### config.mk
export PLATFORM = asap7
export DESIGN_NAME = accum_sequencer
export DESIGN_NICKNAME = d
export VERILOG_FILES = /design/src/rtl/accum_sequencer.sv
export SDC_FILE = /design/constraint.sdc
export NUM_CORES = 1
export LEC_CHECK = 0
export ABC_AREA = 1
export BUFFER_PORTS_ARGS = -buffer_cell BUFx4_ASAP7_75t_R
export CAP_MARGIN = 30
export CORE_AREA = 1 1 21.2 21.4
export CORNER = BC
export CTS_CLUSTER_DIAMETER = 25
export CTS_CLUSTER_SIZE = 16
export DETAILED_ROUTE_END_ITERATION = 10
export DIE_AREA = 0 0 22.2 22.4
export PLACE_DENSITY = 0.55
export REMOVE_ABC_BUFFERS = 1
export SLEW_MARGIN = 5
export SYNTH_ARGS = -nofsm -noshare
export SYNTH_HDL_FRONTEND = slang
export SYNTH_SLANG_ARGS = --single-unit
### constraint.sdc
# times in ps, capacitances in fF
create_clock -name clk -period 230 [get_ports clk]
set_input_delay 46 -clock clk [delete_from_list [all_inputs] [get_ports clk]]
set_output_delay 46 -clock clk [all_outputs]
set_load 5 [all_outputs]
### src/rtl/accum_sequencer.sv
// Front-end sequencer for the nibble-serial accumulator: parallel operands in, LSB-nibble-first issue, parallel result out.
// Optional feature macro ACC_SEQ_UNDERRUN_CNT_EN adds a saturating count of injected zero operands.
module accum_sequencer #(
  parameter int BIT_WIDTH = 32
) (
  input  logic                 clk,
  input  logic                 rst,
  input  logic                 op_valid,
  output logic                 op_ready,
  input  logic [BIT_WIDTH-1:0] op_data,
  input  logic                 op_last,
  output logic                 res_valid,
  input  logic                 res_ready,
  output logic [BIT_WIDTH-1:0] res_data,
  output logic                 busy,
  output logic                 acc_start,
  output logic [3:0]           acc_data_in,
  input  logic [3:0]           acc_data_out,
  input  logic                 acc_data_out_valid,
  input  logic                 acc_result_complete,
  input  logic                 acc_ready
`ifdef ACC_SEQ_UNDERRUN_CNT_EN
  ,
  output logic [15:0]          underrun_cnt
`endif
);

  localparam int N  = BIT_WIDTH / 4;
  localparam int CW = $clog2(N);
  localparam logic [CW-1:0] LAST_IDX = CW'(N - 1);
  localparam logic [CW-1:0] PEN_IDX  = CW'(N - 2);
  localparam logic [CW-1:0] CNT_ONE  = CW'(1);

  typedef enum logic [1:0] {
    FLUSH   = 2'd0,
    IDLE    = 2'd1,
    ISSUE   = 2'd2,
    COLLECT = 2'd3
  } state_t;

  state_t               state_r;
  logic [BIT_WIDTH-1:0] shift_r;
  logic                 shift_last_r;
  logic [BIT_WIDTH-1:0] pf_r;
  logic                 pf_last_r;
  logic                 pf_valid_r;
  logic [CW-1:0]        cnt_r;
  logic                 flush_seen_r;

  logic                 res_free_s;
  logic                 boundary_s;
  logic                 idle_go_s;
  logic                 start_job_s;
  logic                 load_s;
  logic                 pf_move_s;
  logic                 op_ready_s;
  logic                 op_fire_s;
  logic                 direct_s;
  logic [BIT_WIDTH-1:0] src_data_s;
  logic                 src_last_s;

  // Handshake decode and selection of the next operand source (prefetch first, then op_data, else zero).
  always_comb begin
    res_free_s  = !res_valid || res_ready;
    boundary_s  = (state_r == ISSUE) && (cnt_r == LAST_IDX) && !shift_last_r;
    idle_go_s   = (state_r == IDLE) && acc_ready && res_free_s;
    start_job_s = idle_go_s && (pf_valid_r || op_valid);
    load_s      = start_job_s || boundary_s;
    pf_move_s   = pf_valid_r && (idle_go_s || boundary_s);
    op_ready_s  = (state_r != FLUSH) && (!pf_valid_r || pf_move_s);
    op_fire_s   = op_valid && op_ready_s;
    direct_s    = load_s && !pf_valid_r && op_valid;
    if (pf_valid_r) begin
      src_data_s = pf_r;
      src_last_s = pf_last_r;
    end else if (op_valid) begin
      src_data_s = op_data;
      src_last_s = op_last;
    end else begin
      src_data_s = {BIT_WIDTH{1'b0}};
      src_last_s = 1'b0;
    end
  end

  assign op_ready = op_ready_s;

  // Sequencer FSM, operand buffers and all registered accumulator/result outputs.
  always_ff @(posedge clk or posedge rst) begin
    if (rst) begin
      state_r      <= FLUSH;
      shift_r      <= {BIT_WIDTH{1'b0}};
      shift_last_r <= 1'b0;
      pf_r         <= {BIT_WIDTH{1'b0}};
      pf_last_r    <= 1'b0;
      pf_valid_r   <= 1'b0;
      cnt_r        <= {CW{1'b0}};
      flush_seen_r <= 1'b0;
      res_valid    <= 1'b0;
      res_data     <= {BIT_WIDTH{1'b0}};
      busy         <= 1'b0;
      acc_start    <= 1'b0;
      acc_data_in  <= 4'h0;
    end else begin
      if (op_fire_s && !direct_s) begin
        pf_r       <= op_data;
        pf_last_r  <= op_last;
        pf_valid_r <= 1'b1;
      end else if (pf_move_s) begin
        pf_valid_r <= 1'b0;
      end else begin
        pf_valid_r <= pf_valid_r;
      end

      if (res_valid && res_ready) begin
        res_valid <= 1'b0;
      end

      case (state_r)
        FLUSH: begin
          busy        <= 1'b1;
          acc_data_in <= 4'h0;
          // Only output that answers our own start stream proves the accumulator is aligned to us.
          if (acc_result_complete && flush_seen_r) begin
            state_r      <= IDLE;
            busy         <= 1'b0;
            acc_start    <= 1'b0;
            flush_seen_r <= 1'b0;
          end else if (flush_seen_r || (acc_start && acc_data_out_valid)) begin
            flush_seen_r <= 1'b1;
            acc_start    <= 1'b0;
          end else begin
            acc_start <= 1'b1;
          end
        end
        IDLE: begin
          if (start_job_s) begin
            shift_r      <= {4'h0, src_data_s[BIT_WIDTH-1:4]};
            shift_last_r <= src_last_s;
            acc_data_in  <= src_data_s[3:0];
            acc_start    <= 1'b1;
            cnt_r        <= {CW{1'b0}};
            res_data     <= {BIT_WIDTH{1'b0}};
            state_r      <= ISSUE;
            busy         <= 1'b1;
          end else begin
            acc_start   <= 1'b0;
            acc_data_in <= 4'h0;
            busy        <= 1'b0;
          end
        end
        ISSUE: begin
          busy <= 1'b1;
          if (cnt_r != LAST_IDX) begin
            acc_data_in <= shift_r[3:0];
            shift_r     <= {4'h0, shift_r[BIT_WIDTH-1:4]};
            acc_start   <= shift_last_r && (cnt_r == PEN_IDX);
            cnt_r       <= cnt_r + CNT_ONE;
          end else if (shift_last_r) begin
            state_r     <= COLLECT;
            acc_start   <= 1'b0;
            acc_data_in <= 4'h0;
            cnt_r       <= {CW{1'b0}};
          end else begin
            shift_r      <= {4'h0, src_data_s[BIT_WIDTH-1:4]};
            shift_last_r <= src_last_s;
            acc_data_in  <= src_data_s[3:0];
            acc_start    <= 1'b0;
            cnt_r        <= {CW{1'b0}};
          end
        end
        COLLECT: begin
          busy        <= 1'b1;
          acc_start   <= 1'b0;
          acc_data_in <= 4'h0;
          if (acc_data_out_valid) begin
            res_data[4*cnt_r +: 4] <= acc_data_out;
            cnt_r                  <= cnt_r + CNT_ONE;
          end
          if (acc_result_complete) begin
            res_valid <= 1'b1;
            state_r   <= IDLE;
            busy      <= 1'b0;
          end
        end
        default: begin
          state_r   <= FLUSH;
          acc_start <= 1'b0;
          busy      <= 1'b1;
        end
      endcase
    end
  end

`ifdef ACC_SEQ_UNDERRUN_CNT_EN
  logic underrun_s;
  assign underrun_s = boundary_s && !pf_valid_r && !op_valid;

  // Saturating count of zero operands injected at operand boundaries.
  always_ff @(posedge clk or posedge rst) begin
    if (rst) begin
      underrun_cnt <= 16'h0000;
    end else if (underrun_s && (underrun_cnt != 16'hFFFF)) begin
      underrun_cnt <= underrun_cnt + 16'h0001;
    end else begin
      underrun_cnt <= underrun_cnt;
    end
  end
`endif

endmodule

---- Yosys cells after proc, flatten, opt, wreduce, memory -nomap -nowiden ----
Cells that the tools add are included.
word-level totals
  register bits after elaboration ......... 112
  output and inout bits ................... 40
operators by class
  $add $sub $neg .......................... 2
  eq/ne operators ......................... 13
  shift-type cells ........................ 2
  multiplexer cells ....................... 45
  reductions and logical operators ........ 39
operator list
  operator                                               count
  2-to-1 mux 32 bit                                      7
  one-hot mux 32 bit (2 select lines)                    2
  negation 5 -> 34 bit                                   1
  variable shift 4 x 34 -> 32 bit, first input constant  1
  indexed part select 4 x 34 -> 32 bit                   1
  bitwise mux 32 bit                                     1
  2-to-1 mux 1 bit                                       18
  logical AND 1 bit                                      15
  2-to-1 mux 4 bit                                       3
  inequality test 2 bit, second input constant           6
  one-hot mux 4 bit (3 select lines)                     1
  AND reduction 3 bit                                    4
  2-to-1 mux 2 bit                                       5
  nonzero test 2 bit                                     5
  2-to-1 mux 3 bit                                       3
  one-hot mux 3 bit (3 select lines)                     1
  one-hot mux 1 bit (4 select lines)                     2
  one-hot mux 2 bit (4 select lines)                     1
  == test 3 bit, second input constant                   2
  logical OR 1 bit                                       6
  AND reduction 5 bit                                    1
  == test 2 bit, second input constant                   2
  logical NOT 1 bit                                      4
  adder 3 x 1 -> 3 bit, second input constant            1
  other kinds (8)                                        8

---- Depth between registers and ports, before layout ----
  word-level depth ........................ 10
  mapped depth ............................ 11

---- Least setup slack after synthesis ----
No wires, ideal clock.
  path type ............................... register to output
  start point ............................. register state_r[0]
  end point ............................... output port op_ready
  data arrival time ....................... 161.3 ps
  required time ........................... 184.0 ps
  slack ................................... 22.7 ps
  cell stages (with the launch flop) ...... 8
  buffers on the path ..................... 3
  cells stage by stage .................... DFFASRHQNx1 > BUFx12f > NAND2x2 > NOR2x1 > AOI21x1 > AOI21x1 > BUFx6f > BUFx6f
on the way
  word-level cells in the longest chain between the ends .. 7
  elaborated cells on any way between the ends .. 11
  classes of those cells .................. eq/ne (2); reduce/logical (9)
RTL lines
  what                                                       RTL line  text
  start, declared                                            41        state_t state_r;
  start signal, assigned                                     90        state_r <= FLUSH;
  start signal, assigned                                     124       state_r <= IDLE;
  start signal, assigned                                     143       state_r <= ISSUE;
  == test 2 x 1 -> 1 bit or == test 2 bit (tied branches)    66, 65
  logical AND 1 bit, on equally long branches (2 in series)  66, 65
  logical OR 1 bit                                           69        pf_move_s = pf_valid_r && (idle_go_s || boundary_s);
  logical AND 1 bit                                          69
  logical OR 1 bit                                           70        op_ready_s = (state_r != FLUSH) && (!pf_valid_r || pf_move_s);
  logical AND 1 bit *                                        70
  end, declared                                              9         output logic op_ready,
Mark *: on every way between the ends. The rest lies on a longest branch, timed or not.

---- Worst setup path in the final report ----
Same ends and word-level chain as after synthesis.

==> metrics.md <==
| Metric | Value |
|---|---|
| Reg2reg end | shift_r[17]$_DFFE_PP0P_ |
| Row Count | 75 |
| GPL Wtd Cong | 0.519 |
| # fillers | 1863 |
| DRC | 0 |
| Starting density of the core | 0.246 |
| Vias in the first global route | 5970 |
| H-tree Lvls | 3 |
| Avg Inst Size Synth | 0.149 µm² |
| Drt total wl | 2170 µm |
| Die height | 22.4 µm |
| Drt pass-1 iters | 4 |
| Critical Path RT | 184 ps |
| Core area | 408 µm² |
| M2 WL | 923 µm |
| I/O pins | 84 |
| Post-synthesis compound-gate area fraction | 0.275 |
| Number of CTS-inserted buffers | 9 |
| Status | finished, violations left |
| Slowest cell on crit path | DFFASRHQNx1 |
| Critical path launch point type | register |
| Total track usage | 0.0537 |
| Slew Limit Headroom | 0.617 |
| YS warnings | 1 |
| Die ar. | 497 µm² |
| Clock sink count | 108 |
| Fin crit share | 1.03 |
| CP max stage delay | 45 ps |
| Worst slew pin tran | 122 ps |
| Dpl hpwl | 1540 µm |
| P per Cell Area | 32800 mW/mm² |
| # diodes | 0 |
| Final min period | 236 ps |
| Die width | 22.2 µm |
| Yosys cell types | 36 |
| Setup ws final | -6.22 ps |
| Post-Syn Instances | 674 |
| Ratio of cells with drive above 1 in the final layout | 0.294 |
| M3 wire length | 1040 µm |
| Port Buffers | 83 |
| Max Freq | 4230 MHz |
| Root Driver | BUFx4 |
| P&R area growth vs syn | 20.4% |
| Nets | 929 |
| Hold crit path type | in2async |
| Register Area | 40.9 µm² |
| Fin. Hold Viols | 0 |
| Footprint of the multi-input gates | 47.7 µm² |
| Clock Path Buffers | 2 |
| Placed cells | 1008 |
| XOR/XNOR Fraction of Synth Area | 0.00160 |
| Layout Cells excl Fill | 1040 |
| WL/cell | 2.08 µm |
| Tot Pwr | 3.95 mW |
| Max-cap check violation count | 0 |
| Cell area after layout | 121 µm² |
| Reg2Reg Depth | 9 |
| Final Max Slew Viols | 0 |
| Reg clk slew, reported paths | 25 ps |
| Skew-Pair Late Insertion Delay | 54 ps |
| M4 wire length | 156 µm |
| VDD IR-drop max | 9.52 mV |
| Leak | 61.1 nW |
| First-pass GRT wire length | 3360 µm |
| Drt via density | 6.38 |
| CP Capture Type | primary output |
| Sequential-to-total area share from yosys stat | 0.409 |
| Largest family of logic cells by synthesized area | compound AO/OA/AOI/OAI gates |
| TritonCTS clock tree | done |
| Initial detailed-routing violation count | 102 |
| Yosys reg bits | 108 |
| Fraction of the mapped netlist area in adder cells | 0 |
| Worst clock skew | 4.91 ps |
| Cell Area, Placed | 116 µm² |
| RR Startpoint | state_r[1]$_DFFE_PP0P_ |
| Critical path class | reg2out |
| Violated checks | negative setup slack |
| Largest net degree at the start of global routing | 48 |
| Reg2reg setup slack | -2 ps |
| Total gr overflow | 0 |
| Post-route ant nets | 0 |
| DR vias | 6638 |
| CP arrival | 190 ps |
| Final setup vio count | 7 |
| Post-synth design cell area | 100 µm² |
| Cell chain of the critical path | BUFx6f -> INVx8 -> NAND2x2 -> NOR2x2 -> AOI21x1 -> AOI21x1 -> BUFx6f |
| Simple-Gate Fraction of Synth Area | 0.198 |
| RSZ-0062 raised after global routing | yes |
| Crit Path Max Fanout | 4 |
[power by group]
part           switching (mW)  internal [mW]
combinational            1.58          0.937
clock                   0.272          0.146
sequential             0.0812          0.939
[layer usage]
metal  vias to the layer above  global-route usage  part of all wire
M6                           0                   0                 0
M2                        3824               0.134              0.43
M4                          40              0.0159             0.072
M5                           0              0.0105             0.019
M1                        2505                   -                 -
M7                           -                   0                 0
M3                         269               0.103              0.48
[layout make-up]
class	instances	share of cell area
multi-input combinational	395	0.396
sequential	108	0.339
timing repair buffer	138	0.121
inverter	125	0.0483
tie	108	0.0392
tap	150	0.0363
clock inverter	6	0.0103
clock buffer	10	0.00955
[critical path, delay by kind of cell, from the launching register on]
kind | cells | cell delay [ps]
buf+inv | 3 | 41
flops | 1 | 45
simple gates | 2 | 20
compound gates | 2 | 27
[worst max path at each step]
| stage | start | to | slack (ps) | cells past startpoint |
|---|---|---|---|---|
| global route | state_r[0]$_DFFE_PP0P_ | op_ready | -17 | 7 |
| finish | state_r[0]$_DFFE_PP0P_ | op_ready | -6 | 7 |
| global placement | state_r[1]$_DFFE_PP0P_ | shift_r[25]$_DFFE_PP0P_ | 18 | 8 |
| detailed placement | state_r[0]$_DFFE_PP0P_ | pf_r[9]$_DFFE_PP0P_ | 18 | 9 |
| CTS | state_r[0]$_DFFE_PP0P_ | op_ready | -12 | 7 |
| floorplan | state_r[0]$_DFFE_PP0P_ | pf_r[29]$_DFFE_PP0P_ | -161 | 5 |
[through the flow]
step / setup WS (ps) / hold WS (ps) / utilization / setup TNS [ps]
after floorplan: -161 / 43.1 / - / -9640
after global placement: 17.6 / 44.3 / 0.285 / 0
after detailed placement: 17.9 / 44.6 / 0.285 / 0
after CTS: -11.9 / 3.00 / 0.294 / -11.9
after global routing: -17.3 / 0.474 / 0.296 / -23.9
final: -6.22 / 3.86 / 0.296 / -15.1
[state kept, by name (all words and copies together), names as in the netlist]
register,flops
acc_data_in,4
acc_start,1
busy,1
cnt_r,3
flush_seen_r,1
pf_last_r,1
pf_r,32
pf_valid_r,1
res_data,32
res_valid,1
shift_last_r,1
shift_r,28
state_r,2
[synth_stat cells]
cell type / count / area, µm²
NOR2x2: 4 / 0.583
AOI21x1: 33 / 3.85
BUFx3: 6 / 0.525
BUFx6f: 13 / 1.90
NAND3x2: 19 / 5.54
NOR3x2: 1 / 0.292
DFFASRHQNx1: 108 / 40.9
AND3x1: 26 / 2.27
INVx4: 2 / 0.175
OAI22x1: 2 / 0.292
AO32x1: 1 / 0.117
BUFx2: 15 / 1.09
NAND3x1: 14 / 2.25
AO21x1: 41 / 3.59
OR3x1: 1 / 0.0875
AND2x2: 8 / 0.700
OAI21x1: 99 / 11.5
INVx1: 118 / 5.16
BUFx12f: 6 / 1.57
TIEHIx1: 1 / 0.0437
XOR2x2: 1 / 0.160
OA21x2: 34 / 3.47
BUFx4f: 4 / 0.467
OR2x2: 1 / 0.0875
INVx8: 2 / 0.292
INVx3: 1 / 0.0729
NOR2x1: 13 / 1.14
NAND2x2: 25 / 3.65
OR4x1: 1 / 0.102
INVx2: 2 / 0.117
AO21x2: 1 / 0.102
AOI211x1: 1 / 0.175
BUFx10: 1 / 0.204
AND4x2: 4 / 0.467
AO22x1: 34 / 4.46
NAND2x1: 31 / 2.71
[what timing repair did]
| item | in CTS | in global routing |
|---|---|---|
| pin swaps | 1 | 2 |
| gates resized for setup | 6 | 11 |
| setup buffers | 9 | 7 |
| hold buffers | 0 | 0 |
| endpoints found under the setup margin | 1 | 7 |
[logic make-up (layout without fill, tap and decap cells)]
| family | count (synthesis) | after routing |
|---|---|---|
| compound gates | 246 | 246 |
| xor+xnor | 1 | 1 |
| buf+inv | 170 | 279 |
| flops | 108 | 108 |
| other cells | 1 | 108 |
| simple gates | 148 | 148 |
[placed cells by master, fill, tap and decap left out, types with 5 or more instances in the layout]
master,count
OAI21x1,99
BUFx3,32
AO21x1,41
AO22x1,34
BUFx6f,20
BUFx4,91
AOI21x1,33
NAND2x2,26
DFFASRHQNx1,108
INVx1,117
OA21x2,34
NAND2x1,30
AND2x2,8
NOR2x2,5
AND3x1,26
TIEHIx1,108
NAND3x1,14
NOR2x1,12
NAND3x2,19
Note: power is estimated with default switching activity, not from simulation.
